`config.mk`:
```
export PLATFORM = asap7
export DESIGN_NAME = game_ctrl_flat
export DESIGN_NICKNAME = d
export VERILOG_FILES = /design/src/rtl/game_ctrl_pkg.sv /design/src/rtl/game_ctrl_if.sv /design/src/rtl/game_ctrl_bcd_counter4.sv /design/src/rtl/game_ctrl.sv /design/src/flat_wrapper.sv
export SDC_FILE = /design/constraint.sdc
export NUM_CORES = 1
export LEC_CHECK = 0
export BUFFER_PORTS_ARGS = -buffer_cell BUFx2_ASAP7_75t_R
export CAP_MARGIN = 40
export CORE_MARGIN = 1
export CORE_UTILIZATION = 25
export CORNER = BC
export DETAILED_ROUTE_END_ITERATION = 12
export MAX_ROUTING_LAYER = M5
export PLACE_DENSITY_LB_ADDON = 0.05
export SETUP_SLACK_MARGIN = 20.0
export SLEW_MARGIN = 40
export SYNTH_ARGS = -nofsm -noshare
export SYNTH_HDL_FRONTEND = slang
export SYNTH_HIERARCHICAL = 1
export SYNTH_MINIMUM_KEEP_SIZE = 0
export SYNTH_SLANG_ARGS = --single-unit
```
`constraint.sdc`:
```
# times in ps, capacitances in fF
create_clock -name clk -period 270 [get_ports clk]
set_clock_uncertainty 10 [all_clocks]
set_input_delay 27 -clock clk [delete_from_list [all_inputs] [get_ports clk]]
set_output_delay 27 -clock clk [all_outputs]
set_load 1 [all_outputs]
```
`src/rtl/game_ctrl_pkg.sv`:
```
// Shared game package: state encodings and BCD score geometry
// used by the controller, display and collision blocks.
package game_ctrl_pkg;

    localparam int BCD_W   = 4;
    localparam int DIGITS  = 4;
    localparam int SCORE_W = BCD_W * DIGITS;

    localparam logic [SCORE_W-1:0] SCORE_MAX = 16'h9999;

    typedef enum logic [1:0] {
        ST_IDLE  = 2'b00,
        ST_RUN   = 2'b01,
        ST_DEAD  = 2'b10,
        ST_CLEAR = 2'b11
    } state_e;

endpackage

```
`src/rtl/game_ctrl_if.sv`:
```
// Controller-facing signal bundle: frame timing, collision sampling
// and the game status outputs.
interface game_ctrl_if;
    import game_ctrl_pkg::*;

    logic               start;
    logic               frame_tick;
    logic               pix_crash;
    logic               rdn;
    logic [1:0]         state;
    logic               game_run;
    logic               game_over;
    logic               clr_world;
    logic [SCORE_W-1:0] score_bcd;
    logic [2:0]         speed_level;

    modport master (
        output start, frame_tick, pix_crash, rdn,
        input  state, game_run, game_over, clr_world,
        input  score_bcd, speed_level
    );

    modport slave (
        input  start, frame_tick, pix_crash, rdn,
        output state, game_run, game_over, clr_world,
        output score_bcd, speed_level
    );

endinterface

```
`src/rtl/game_ctrl_bcd_counter4.sv`:
```
// Four-digit BCD score counter, saturating at 9999.
// wrap00 flags an increment whose result ends in 00.
module bcd_counter4
    import game_ctrl_pkg::*;
(
    input  logic               clk,
    input  logic               rst,
    input  logic               inc,
    input  logic               clr,
    output logic [SCORE_W-1:0] q,
    output logic               wrap00
);

    logic [SCORE_W-1:0] q_q;
    logic [SCORE_W-1:0] q_d;
    logic               sat;

    assign sat = (q_q == SCORE_MAX);

    always_comb begin
        logic carry;
        q_d   = q_q;
        carry = 1'b1;
        if (clr) begin
            q_d = '0;
        end else if (inc && !sat) begin
            for (int i = 0; i < DIGITS; i++) begin
                if (carry) begin
                    if (q_q[i*BCD_W +: BCD_W] == BCD_W'(9)) begin
                        q_d[i*BCD_W +: BCD_W] = '0;
                    end else begin
                        q_d[i*BCD_W +: BCD_W] =
                            q_q[i*BCD_W +: BCD_W] + BCD_W'(1);
                        carry = 1'b0;
                    end
                end
            end
        end
    end

    // Saturated 9999 also ends in 99 but does not advance
    assign wrap00 = inc && !clr && !sat &&
                    (q_q[2*BCD_W-1:0] == 8'h99);

    always_ff @(posedge clk) begin
        if (rst) q_q <= '0;
        else     q_q <= q_d;
    end

    assign q = q_q;

endmodule

```
`src/rtl/game_ctrl.sv`:
```
// Game sequencing FSM: start/restart, per-frame collision
// evaluation with grace period, score and speed tracking.
module game_ctrl
    import game_ctrl_pkg::*;
#(
    parameter int MAX_LEVEL    = 7,
    parameter int GRACE_FRAMES = 2
) (
    input  logic       clk,
    input  logic       rst,
    game_ctrl_if.slave io
);

    localparam int GW =
        (GRACE_FRAMES < 1) ? 1 : $clog2(GRACE_FRAMES + 1);

    state_e             state_q, state_d;
    logic               start_q;
    logic               hit_q, hit_d;
    logic [GW-1:0]      grace_q, grace_d;
    logic [2:0]         speed_q, speed_d;
    logic               run_q, run_d;
    logic               over_q, over_d;
    logic               clrw_q, clrw_d;
    logic               cnt_inc, cnt_clr;
    logic               wrap00;
    logic               start_edge;
    logic               hit_now;
    logic [SCORE_W-1:0] score;

    assign start_edge = io.start && !start_q;
    assign hit_now    = !io.rdn && io.pix_crash;

    always_comb begin
        state_d = state_q;
        hit_d   = hit_q;
        grace_d = grace_q;
        cnt_inc = 1'b0;
        cnt_clr = 1'b0;
        unique case (state_q)
            ST_IDLE, ST_DEAD: begin
                // Clear on entry so CLEAR already shows 0000
                if (start_edge) begin
                    state_d = ST_CLEAR;
                    cnt_clr = 1'b1;
                    hit_d   = 1'b0;
                    grace_d = '0;
                end
            end
            ST_CLEAR: begin
                state_d = ST_RUN;
                cnt_clr = 1'b1;
                hit_d   = 1'b0;
                grace_d = '0;
            end
            ST_RUN: begin
                hit_d = hit_q || hit_now;
                if (io.frame_tick) begin
                    if (grace_q < GW'(GRACE_FRAMES)) begin
                        grace_d = grace_q + GW'(1);
                        hit_d   = 1'b0;
                    end else if (hit_q || hit_now) begin
                        state_d = ST_DEAD;
                    end else begin
                        cnt_inc = 1'b1;
                        hit_d   = 1'b0;
                    end
                end
            end
        endcase
    end

    always_comb begin
        speed_d = speed_q;
        if (cnt_clr) begin
            speed_d = '0;
        end else if (wrap00 && speed_q < 3'(MAX_LEVEL)) begin
            speed_d = speed_q + 3'd1;
        end
    end

    always_comb begin
        run_d  = (state_d == ST_RUN);
        over_d = (state_d == ST_DEAD);
        clrw_d = (state_d == ST_CLEAR);
    end

    // Start history loads the live button so reset never fakes an edge
    always_ff @(posedge clk) begin
        if (rst) begin
            state_q <= ST_IDLE;
            start_q <= io.start;
            hit_q   <= 1'b0;
            grace_q <= '0;
            speed_q <= '0;
            run_q   <= 1'b0;
            over_q  <= 1'b0;
            clrw_q  <= 1'b0;
        end else begin
            state_q <= state_d;
            start_q <= io.start;
            hit_q   <= hit_d;
            grace_q <= grace_d;
            speed_q <= speed_d;
            run_q   <= run_d;
            over_q  <= over_d;
            clrw_q  <= clrw_d;
        end
    end

    bcd_counter4 u_score (
        .clk    (clk),
        .rst    (rst),
        .inc    (cnt_inc),
        .clr    (cnt_clr),
        .q      (score),
        .wrap00 (wrap00)
    );

    assign io.state       = state_q;
    assign io.game_run    = run_q;
    assign io.game_over   = over_q;
    assign io.clr_world   = clrw_q;
    assign io.score_bcd   = score;
    assign io.speed_level = speed_q;

endmodule

```
`src/flat_wrapper.sv`:
```
// flat-port wrapper written by rule: the top's interface ports become plain ports
module game_ctrl_flat import game_ctrl_pkg::*;
#(
    parameter int MAX_LEVEL    = 7,
    parameter int GRACE_FRAMES = 2
)
  (clk, rst, io_start, io_frame_tick, io_pix_crash, io_rdn, io_state, io_game_run, io_game_over, io_clr_world, io_score_bcd, io_speed_level);
  game_ctrl_if io_i ();
  input  logic clk;
  input  logic rst;
  input wire logic [$bits(io_i.start)-1:0] io_start;
  input wire logic [$bits(io_i.frame_tick)-1:0] io_frame_tick;
  input wire logic [$bits(io_i.pix_crash)-1:0] io_pix_crash;
  input wire logic [$bits(io_i.rdn)-1:0] io_rdn;
  output wire logic [$bits(io_i.state)-1:0] io_state;
  output wire logic [$bits(io_i.game_run)-1:0] io_game_run;
  output wire logic [$bits(io_i.game_over)-1:0] io_game_over;
  output wire logic [$bits(io_i.clr_world)-1:0] io_clr_world;
  output wire logic [$bits(io_i.score_bcd)-1:0] io_score_bcd;
  output wire logic [$bits(io_i.speed_level)-1:0] io_speed_level;
  assign io_i.start = io_start;
  assign io_i.frame_tick = io_frame_tick;
  assign io_i.pix_crash = io_pix_crash;
  assign io_i.rdn = io_rdn;
  assign io_state = io_i.state;
  assign io_game_run = io_i.game_run;
  assign io_game_over = io_i.game_over;
  assign io_clr_world = io_i.clr_world;
  assign io_score_bcd = io_i.score_bcd;
  assign io_speed_level = io_i.speed_level;
  game_ctrl #(.MAX_LEVEL(MAX_LEVEL), .GRACE_FRAMES(GRACE_FRAMES)) u_core (.clk(clk), .rst(rst), .io(io_i));
endmodule
```
==> results.md, run 1 <==
- The area taken by flip-flops and latches is 8.18 um^2.
- The layout cell share with drive strength beyond 1 is 0.479.
- The first TritonRoute pass finished after 3 iterations.
- The transition time at the pin with the least slew margin is 46.1 ps.
- The estimated wirelength of the detail-placed design is 343 um.
- The final number of setup-violating endpoints is 0.
- From bottom edge to top edge, the die measures 11.2 um.
- The count of yosys warnings during synthesis is 34.
- The startpoint kind of the worst setup timing path is a flip-flop.
- The clock network latency to the later pin of the worst-skew pair is 38 ps.
- After clock tree synthesis, the clock-pin slew on the worst setup and hold paths is 35 ps.
- The sort of element at the end of the critical path is a flip-flop.
- Routability-driven placement finished with a final weighted congestion of 0.551.
- Counting every net in the synthesized netlist gives 174.
- The total of buffers placed on input and output ports is 29.
- For this run, the slowest stage of the critical path takes 55 ps.
- Counting along the longest clock path gives a buffer depth of 2.
- For this design the ratio of total power to cell area is 9280 nW/um^2.
- In the detailed route, the total length drawn on M3 is 192 um.
- In this run the number of H-tree levels came out at 1.
- The multi-input combinational cells in the finished layout cover a total of 11.4 um^2.
- The final global-route overflow total is 0.
- The cell seen most often among critical-path stages is OA211x2.
- The count of final max-slew check failures is 0.
- By startpoint and endpoint, the worst setup path is classified as flip-flop to flip-flop.
- The buffer type at the clock tree root is BUFx2.
- Dividing the final minimum period by the clock period gives 0.935.
- 0 antenna diodes ended up in the layout.
- For this run, the total global-route usage over all layers was measured as 0.0582.
- In this design, the largest share of critical-path delay is due to simple AND/OR/NAND/NOR gates.
- The count of distinct cell types in the synthesized netlist is 34.
- The count of nets left with antenna violations once routing finished came out at 0.
- Counting cells, the worst reg-to-reg path comes to 9.
- Entering global routing, the biggest net connects 15 pins.
- After routing, the total negative slack on setup checks comes to 0 ps.
- Counting every sink on the clock net gives 28.
- Each instance of the synthesized netlist takes up on average 0.126 um^2.
- The flow ran to the end, and the final reports show no timing, DRC or antenna violations.
- The die covers 126 um^2.
- For this run, the share of the core covered by cells in the final layout is 0.329.
- The post-layout minimum cycle time is 253 ps.
- After detailed routing, the number of vias per cell comes to 5.82.
- The DRC marker count from the first detailed-route iteration is 35.
- In this run the static leakage power is 0.0170 uW.
- The final route contains 1,625 vias.
- The final number of hold-violating endpoints is 0.
- The worst-case IR drop observed on VDD is 2930 uV.
- Compared with the post-synthesis result, the final layout area differs by 26.3%.
- For this configuration, the core starts out at a cell density of 0.261.
- The maximum clock rate is 3960 MHz.
- The via count of the first global-routing pass came to 1,627.
- Summing every instance area after synthesis gives 21.2 um^2.
- The total clock buffers created by CTS is 3.
- Synthesis inferred 28 register bits.
- The cell count after synthesis came out at 168.
- At the worst endpoint, the required time is 300 ps.
- The global-route wire length before repair is 734 um.
- The average wire per standard cell is 1.56 um.
- The number of cells traversed by the worst hold path is 3.
- Fill cells in the final layout number 409.
- The min-delay analysis places its worst path in the category input pin to flip-flop.
- Along the worst path, the maximum fanout reaches 3.
- The TritonCTS clock tree is done.
- Wire segments on M4 add up to 29 um in the final route.
- The number of max-cap violations is 0.
- Traced cell by cell, the critical path runs through INVx6, AND4x2, OA211x2, INVx2, OR5x1, BUFx3, OR3x2, OA211x2, AO21x1.
- In this run the core area contains 33 standard-cell rows.
- The critical path contains buffers and inverters numbering 3 combined.
- The die is 11.2 um wide.
- The worst relative slew slack is 0.856.
- The share of the yosys chip area belonging to registers is 0.385.
- Data arrives at the worst endpoint at 283 ps.
- The slowest stage of the critical path is the DFFHQNx2 cell.
- The count of nets after finishing is 221.
- The area of the core is 81.3 um^2.
- The post-route DRC violation count is 0.
- After detailed routing, the wire length on M2 is 198 um.
- Counting buffers and inverters, the worst setup path is 9 cells deep.
- Setup repair after global routing could not meet its margin everywhere.
- The routed design has 436 um of wire.
- During I/O placement, the number of pins put on the boundary was 30.
[kinds of logic after synthesis]
kind of cell / Yosys count / share of synthesized area
and+or+nand+nor: 63 / 0.288
AOI/OAI and AO/OA: 39 / 0.214
DFF: 28 / 0.385
buffers and inverters: 35 / 0.0888
xor gates and xnor gates: 3 / 0.0234
[worst register-to-register path, delay by kind of cell (launching register included)]
family	cells	stage delay (ps)
AND/OR/NAND/NOR	3	91
AO/OA/AOI/OAI	3	65
flip-flops	1	55
buffers and inverters	3	33
[cell usage in the layout, fill, tap and decap left out, drive strengths merged, types with 3 or more instances in the layout]
master / instances
NAND2: 8
AOI21: 5
BUF: 47
OA211: 9
AO21: 10
OA21: 6
OR5: 3
OR3: 4
OR4: 10
AND2: 14
INV: 33
AND5: 3
AND3: 10
OAI21: 3
XNOR2: 3
AND4: 7
DFFHQN: 28
[synth_stat cells (all sizes together)]
master	count	area, um^2
OAI21	3	0.350
OR4	10	1.05
OR5	3	0.350
NOR3	1	0.160
AO211	1	0.233
AO32	2	0.233
OR2	1	0.0875
OR3	4	0.365
XNOR2	3	0.496
AND4	7	0.758
OA211	9	1.05
BUF	2	0.219
AND2	14	1.22
AO31	1	0.233
AND5	3	0.350
DFFHQN	28	8.16
AO21	10	0.889
INV	33	1.66
NAND2	8	0.700
AOI211	2	0.350
NOR2	2	0.175
AOI21	5	0.583
AND3	10	0.889
OA21	6	0.612
[layout make-up]
type / count / area share
Clock buffer: 3 / 0.00817
Inverter: 33 / 0.0632
Multi-Input combinational cell: 105 / 0.425
Sequential cell: 28 / 0.306
Tap cell: 66 / 0.0719
Timing Repair Buffer: 44 / 0.126
[timing repair]
action,4_1_cts,5_1_grt
pin swaps,8,7
gates resized for setup,1,1
hold buffers,3,1
hold endpoints to repair,3,2
endpoints found under the setup margin,7,8
setup buffers,4,3
[layer usage]
metal / share of wire / global-route usage
M6: 0 / -
M3: 0.44 / 0.0803
M2: 0.45 / 0.107
M5: 0.034 / 0.0145
M7: 0 / -
M4: 0.067 / 0.0175
[report_power, final]
part	leakage [uW]	switching, uW	internal (uW)	total [uW]
clock network	0.000130	46.6	15.4	62.0
registers	0.00463	1.64	158	160
logic	0.0122	14.6	11.8	26.4
[metrics by stage]
step           total power, uW  hold WS (ps)  instance area, um^2  worst slack, ps  std cells
2_1_floorplan              183          7.80                 21.4             12.9        168
3_3_place_gp               191          21.0                 25.6             7.19        265
3_5_place_dp               191          21.2                 25.6             4.70        265
4_1_cts                    251         0.311                 26.4             14.0        275
5_1_grt                    256          1.07                 26.8             10.1        279
6_report                   248          2.28                 26.8             17.5        279
[state kept, by name, indices dropped and copies added, names as in the netlist, 2 cells and up]
| register | flops |
|---|---|
| u_core/grace_q | 2 |
| u_core/io.speed_level | 3 |
| u_core/io.state | 2 |
| u_core/u_score/q | 16 |
[final timing paths]
path / end / start / slack (ps)
max: u_core/u_score/q[13] / u_core/io.state[0] / 17
min: u_core/grace_q[1] / io_frame_tick / 2
max reg2reg: u_core/u_score/q[13] / u_core/io.state[0] / 17
min reg2reg: u_core/io.clr_world / u_core/start_q / 30
No activity file was read; power rests on OpenSTA's default activity.
==> run 2, diff against run 1 <==
Settings changed: CORE_UTILIZATION 25 to 40, CTS_BUF_LIST set to BUFx4_ASAP7_75t_R, SYNTH_HIERARCHICAL 1 to not set, SYNTH_MINIMUM_KEEP_SIZE 0 to not set.
==> results.md, run 2 <==
- Run status: finished clean (unchanged).
- The post-synthesis async set-or-reset flop share is 0 (unchanged).
- The total wirelength of the detailed-routed design came to 446 um (was 436 um).
- The worst relative slew slack is 0.804 (was 0.856).
- The transition time at the pin with the least slew margin is 62.7 ps (was 46.1 ps).
- The average cell area after synthesis was 0.127 um^2 (was 0.126 um^2).
- The startpoint kind of the worst setup timing path is a flip-flop (unchanged).
- The count of nets after finishing is 216 (was 221).
- The count of yosys warnings during synthesis came to 1 (was 34).
- The number of diodes added for antenna fixing came to 0 (unchanged).
- The DRC marker count from the first detailed-route iteration is 29 (was 35).
- The launch point of the critical path is u_core.u_score.q[5] (was u_core/io.state[0]).
- The filler cell count in the final layout is 303 (was 409).
- The number of register bits inferred by synthesis is 28 (unchanged).
- Unrepaired setup endpoints after global routing: no (was yes).
- The setup total negative slack came to 0 ps (unchanged).
- Area contributors post-synth: DFFHQNx1 37%, OA21x2 6.5%, INVx1 4.6% (was DFFHQNx1 39%, AND2x2 5.8%, INVx1 5.0%).
- The path class of the lowest-slack min-delay path is input pin to flip-flop (unchanged).
- The number of standard-cell rows in the floorplan is 27 (was 33).
- The final global-route overflow total came to 0 (unchanged).
- The maximum clock rate was 4680 MHz (was 3960 MHz).
- The clock transition at the registers of the reported paths was 23 ps (was 35 ps).
- The layout cell share with drive strength beyond 1 came to 0.402 (was 0.479).
- The count of distinct cell types in the synthesized netlist is 30 (was 34).
- The depth of the most critical reg-to-reg path is 5 (was 9).
- The critical path data required time is 301 ps (was 300 ps).
- The total of buffers placed on input and output ports is 29 (unchanged).
- The post-layout minimum cycle time was 214 ps (was 253 ps).
- The global-route total usage across every layer is 0.0826 (was 0.0582).
- The number of nets with antenna violations after detailed routing is 0 (unchanged).
- The smallest setup slack after layout was 56.4 ps (was 17.5 ps).
- The dominant register cell in the synthesized netlist is DFFHQNx1 (unchanged).
- The area of the core was 53.5 um^2 (was 81.3 um^2).
- The clock network latency to the later pin of the worst-skew pair came to 42 ps (was 38 ps).
- The starting density of the core is 0.410 (was 0.261).
- The sort of element at the end of the critical path is a flip-flop (unchanged).
- The worst ir drop on vdd is 2520 uV (was 2930 uV).
- The relative contribution of the clock network to total power is 0.300 (was 0.250).
- The share of the clock period used by the worst path came to 0.791 (was 0.935).
- The number of top-level pins is 30 (unchanged).
- The internal power consumption is 196 uW (was 185 uW).
- The pre-CTS setup slack is 52.1 ps (was 4.70 ps).
- The clock tree buffer depth was 2 (unchanged).
- The global-route wire length before repair is 732 um (was 734 um).
- The data arrival time of the critical path is 245 ps (was 283 ps).
- The minimum setup slack among reg-to-reg paths is 56 ps (was 17 ps).
- The post-synthesis to final-layout area growth is 19.8% (was 26.3%).
- The average wire per standard cell is 1.70 um (was 1.56 um).
- The total clock buffers created by CTS was 3 (unchanged).
- The die width is 9.41 um (was 11.2 um).
- The via count of the first global-routing pass is 1,632 (was 1,627).
- The net count of the mapped netlist is 179 (was 174).
- The setup fix buffers added after clock tree synthesis is 0 (was 4).
- The termination of the worst setup path is u_core.io.speed_level[1] (was u_core/u_score/q[13]).
- The critical-path maximum fanout is 6 (was 3).
- The TritonCTS sink count came to 28 (unchanged).
- Most instantiated cells after synthesis: 28 x DFFHQNx1, 23 x INVx1, 14 x OA21x2 (was 28 x DFFHQNx1, 24 x INVx1, 14 x AND2x2).
- The number of levels in the clock H-tree was 1 (unchanged).
- The last weighted congestion value of the routability-driven placer is 0.612 (was 0.551).
- The share of the synthesized area in the top cell type came to 0.372 (was 0.385).
- The most common cell after layout, fill and taps aside is BUFx2 (unchanged).
- The count of vias placed by the detailed router is 1,764 (was 1,625).
- The cell area power density was 9930 nW/um^2 (was 9280 nW/um^2).
- The die span in y is 9.41 um (was 11.2 um).
- The area of the die was 88.6 um^2 (was 126 um^2).
- The switching power as a share of total power came to 0.251 (was 0.253).
- The reported net switching power is 65.6 uW (was 62.9 uW).
- The post-route DRC violation count is 0 (unchanged).
- The gate count of the mapped netlist is 173 (was 168).
- The TritonCTS clock tree is done (unchanged).
- The share of power burned in registers is 0.611 (was 0.644).
- The post-synthesis cell type with the largest combined area is DFFHQNx1 (unchanged).
- The number of max-cap violations came to 0 (unchanged).
- Highest-count cells in the layout ignoring fill and taps: 34 x BUFx2, 28 x DFFHQNx1, 23 x INVx1 (was 36 x BUFx2, 27 x DFFHQNx1, 22 x INVx1).
- The fraction of power consumed by combinational cells is 0.088 (was 0.106).
- The cell area after synthesis came to 22.0 um^2 (was 21.2 um^2).
- The length of the first detailed-routing pass in iterations is 2 (was 3).
- The average vias per placed instance is 6.71 (was 5.82).
- The estimated wirelength of the detail-placed design is 345 um (was 343 um).
- The startpoint-to-endpoint class of the critical path is flip-flop to flip-flop (unchanged).
- The most frequent cell after synthesis is DFFHQNx1 (unchanged).
- The final number of hold-violating endpoints is 0 (unchanged).
- The endpoint of the lowest-slack register-to-register path was u_core.io.speed_level[1] (was u_core/u_score/q[13]).
- The count of final max-slew check failures is 0 (unchanged).
- The leakage dissipation is 0.0159 uW (was 0.0170 uW).
- The final number of setup-violating endpoints is 0 (unchanged).
- The startpoint of the lowest-slack register-to-register path is u_core.u_score.q[5] (was u_core/io.state[0]).
- The share of the yosys chip area belonging to registers is 0.372 (was 0.385).
- The number of flip-flops in the largest register is 16 (unchanged).
- The buffer type at the clock tree root is BUFx4 (was BUFx2).
- The pin count of the biggest net entering global routing was 16 (was 15).
## run 2: cell count changes after synthesis, sizes merged, moves of 4 or more
cell,change
OA21,+8
AND2,-7
INV,-4
OA211,-5
OR3,+8
## run 2: worst min-delay path by stage
stage / start / end / cells past startpoint
after floorplan: io_start / u_core.start_q / 0
after global placement: io_start / u_core.start_q / 1
after detailed placement: io_start / u_core.start_q / 1
after CTS: io_frame_tick / u_core.grace_q[1] / 3
after global routing: io_frame_tick / u_core.grace_q[1] / 3
final: io_frame_tick / u_core.grace_q[1] / 3
## run 2: timing repair
item | CTS | global route
endpoints found under the hold margin | 5 | 0
hold buffers | 5 | 0
endpoints found under the setup margin | 0 | 0
resized for setup | 0 | 0
## run 2: layout make-up
class / count / area [um^2] / share of cell area
flip-flops and latches: 28 / 8.16 / 0.310
repair buffers: 35 / 2.62 / 0.0997
well taps: 54 / 1.57 / 0.0598
clock inverters: 1 / 0.0583 / 0.00222
multi-input cells: 113 / 12.2 / 0.462
clock buffers: 3 / 0.306 / 0.0116
inverters: 29 / 1.43 / 0.0543
## run 2: stage by stage
step / utilization / area (um^2) / hold slack (ps) / std cells / total power, uW
floorplan: - / 22.0 / 7.80 / 173 / 181
global placement: 0.475 / 25.4 / 20.7 / 253 / 186
detailed placement: 0.478 / 25.6 / 20.8 / 254 / 188
CTS: 0.492 / 26.3 / 2.61 / 263 / 263
global route: 0.492 / 26.3 / 3.13 / 263 / 267
finish: 0.492 / 26.3 / 2.64 / 263 / 261
## run 2: power by group through the flow
stage | clock network [uW] | logic [uW] | registers [uW]
after global routing | 83.3 | 24.3 | 160
after global placement | 0 | 20.0 | 166
after floorplan | 0 | 14.8 | 166
final | 78.4 | 23.1 | 160
after detailed placement | 0 | 21.6 | 166
after CTS | 80.1 | 23.2 | 160
## run 2: cell families (layout without fill, tap and decap cells)
family | Yosys count | in the layout | share of synthesized area
AOI/OAI and AO/OA | 42 | 42 | 0.233
buffers and inverters | 32 | 68 | 0.0750
DFF | 28 | 28 | 0.372
and+or+nand+nor | 71 | 71 | 0.321
## run 2: layer usage
layer | GRT usage | wire length [um] | share of wire | vias to the layer above
M5 | 0.0180 | 17 | 0.038 | 0
M7 | - | 0 | 0 | -
M4 | 0.0224 | 37 | 0.083 | 23
M6 | - | 0 | 0 | 0
M2 | 0.152 | 195 | 0.44 | 936
M3 | 0.117 | 195 | 0.44 | 106
M1 | - | - | - | 699
## run 2: critical path, cell delays in order, from the launching register on
cell and delay, ps:
DFFHQNx1 58, INVx3 12, OR4x1 31, OR4x2 40, OR5x1 33, OA211x2 26
==> run 3, diff against run 2 <==
Clock period 270 ps to 200 ps, I/O delays scaled along.
==> results.md, run 3 (synthesis results as in run 2) <==
- The post-route DRC violation count is 0 (unchanged).
- The path class of the lowest-slack min-delay path is input pin to flip-flop (unchanged).
- The sum of M3 wire segment lengths after detailed routing is 240 um (was 195 um).
- The final number of setup-violating endpoints is 0 (unchanged).
- The number of levels in the clock H-tree is 1 (unchanged).
- The final instance area is 30.3 um^2 (was 26.3 um^2).
- The die width is 9.41 um (unchanged).
- The length of routed M4 wiring is 36 um (was 37 um).
- The transition time at the pin with the least slew margin is 44.3 ps (was 62.7 ps).
- The number of top-level pins is 30 (unchanged).
- Unrepaired setup endpoints after global routing: yes (was no).
- The last weighted congestion value of the routability-driven placer is 0.631 (was 0.612).
- The average vias per placed instance came to 6.15 (was 6.71).
- The critical-path maximum fanout came to 4 (was 6).
- Run status: finished clean (unchanged).
- The length of routed wiring on M2 is 194 um (was 195 um).
- The number of flip-flops in the largest register is 16 (unchanged).
- The critical path data required time is 234 ps (was 301 ps).
- The number of standard-cell rows in the floorplan was 27 (unchanged).
- The area of the die is 88.6 um^2 (unchanged).
- The clock tree buffer depth came to 2 (unchanged).
- The layout cell share with drive strength beyond 1 is 0.539 (was 0.402).
- The total clock buffers created by CTS came to 3 (unchanged).
- The via count of the first global-routing pass came to 1,774 (was 1,632).
- The maximum clock rate is 5260 MHz (was 4680 MHz).
- The TritonCTS clock tree is done (unchanged).
- The area of the core is 53.5 um^2 (unchanged).
- The number of max-cap violations is 0 (unchanged).
- The count of final max-slew check failures is 0 (unchanged).
- The length of the first detailed-routing pass in iterations is 2 (unchanged).
- Highest-count cells in the layout ignoring fill and taps: 35 x BUFx2, 34 x BUFx3, 25 x DFFHQNx1 (was 34 x BUFx2, 28 x DFFHQNx1, 23 x INVx1).
- The total of buffers placed on input and output ports came to 29 (unchanged).
- The setup total negative slack is 0 ps (unchanged).
- The number of nets with antenna violations after detailed routing came to 0 (unchanged).
- The area taken by flip-flops and latches came to 8.21 um^2 (was 8.16 um^2).
- The post-synthesis to final-layout area growth is 38.0% (was 19.8%).
- The pin count of the biggest net entering global routing was 22 (was 16).
- The total wirelength of the detailed-routed design is 485 um (was 446 um).
- The clock transition at the registers of the reported paths was 23 ps (about the same).
- The filler cell count in the final layout came to 297 (was 303).
- The global-route wire length before repair was 789 um (was 732 um).
- The startpoint kind of the worst setup timing path was a flip-flop (unchanged).
- The worst relative slew slack was 0.862 (was 0.804).
- The number of diodes added for antenna fixing came to 0 (unchanged).
- The sort of element at the end of the critical path was a flip-flop (unchanged).
- The total placed instance area came to 28.2 um^2 (was 25.6 um^2).
- The cell area power density is 11,800 nW/um^2 (was 9930 nW/um^2).
- The most common cell after layout, fill and taps aside is BUFx2 (unchanged).
- The share of the clock period used by the worst path is 0.951 (was 0.791).
- The data arrival time of the critical path is 224 ps (was 245 ps).
- The average wire per standard cell is 1.62 um (was 1.70 um).
- The startpoint-to-endpoint class of the critical path was flip-flop to flip-flop (unchanged).
- The global-route total usage across every layer is 0.0894 (was 0.0826).
- The DRC marker count from the first detailed-route iteration is 33 (was 29).
- The utilization of the core after routing is 0.566 (was 0.492).
- The final number of hold-violating endpoints was 0 (unchanged).
- The worst ir drop on vdd is 5070 uV (was 2520 uV).
- The estimated wirelength of the detail-placed design is 364 um (was 345 um).
- The starting density of the core came to 0.410 (unchanged).
- The post-layout minimum cycle time is 190 ps (was 214 ps).
- The count of nets after finishing is 252 (was 216).
- The count of vias placed by the detailed router came to 1,839 (was 1,764).
- The area of the multi-input gates is 12.9 um^2 (was 12.2 um^2).
- The final global-route overflow total came to 0 (unchanged).
- The TritonCTS sink count came to 28 (unchanged).
- The buffer type at the clock tree root is BUFx4 (unchanged).
- The leakage dissipation is 0.0212 uW (was 0.0159 uW).
- The clock network latency to the later pin of the worst-skew pair came to 42 ps (about the same).
- The die span in y is 9.41 um (unchanged).
run 3: changes by cell type in the layout (fill, tap and decap cells not counted), sizes merged:
cell	delta
BUF	+36
run 3: timing repair:
item                       4_1_cts  5_1_grt
pin swaps                       14       10
cloned                           0        0
setup buffers                    9        2
hold buffers                     6        0
setup endpoints to repair       13       16
hold endpoints to repair        11        0
gates resized for setup          4        2
run 3: path summary, 6_finish.rpt:
path / startpoint / to / slack, ps / depth (start not counted)
worst min register to register: u_core.start_q / u_core.io.clr_world / 29 / 1
worst min-delay path: rst / u_core.io.state[1] / 2 / 4
worst max-delay path: u_core.u_score.q[1] / u_core.io.speed_level[1] / 10 / 5
worst max register to register: u_core.u_score.q[1] / u_core.io.speed_level[1] / 10 / 5
run 3: critical path, cell delays in order (launching register included):
cell and delay [ps]:
DFFHQNx1 47, INVx3 7, OR4x1 34, OR4x2 40
OR5x1 28, OA211x2 26
run 3: per-layer routing:
layer / vias up / track usage / share of wire
M1: 771 / - / -
M2: 955 / 0.148 / 0.40
M3: 94 / 0.150 / 0.49
M4: 19 / 0.0191 / 0.074
M5: 0 / 0.0136 / 0.027
M6: 0 / - / 0
M7: - / - / 0
run 3: layout make-up:
type                            instances  area share
Inverter                               29      0.0471
Sequential cell                        28       0.271
Timing Repair Buffer                   71       0.192
Clock inverter                          1     0.00240
Tap cell                               54      0.0519
Multi-Input combinational cell        113       0.426
Clock buffer                            3      0.0101
run 3: metrics by stage:
stage          hold slack (ps)  cells  total power, uW  setup slack (ps)
2_1_floorplan            0.802    173              244             -2.77
6_report                  1.90    299              358              9.72
5_1_grt                   2.17    299              367              5.94
3_5_place_dp              14.2    278              256              2.45
4_1_cts                  0.346    297              360              10.1
3_3_place_gp              13.7    278              256              4.34
run 3: power by group:
part	total (uW)	internal [uW]	switching, uW
registers	215	213	2.07
clock network	107	39.3	67.9
logic	35.8	16.2	19.7
total	358	268	89.7
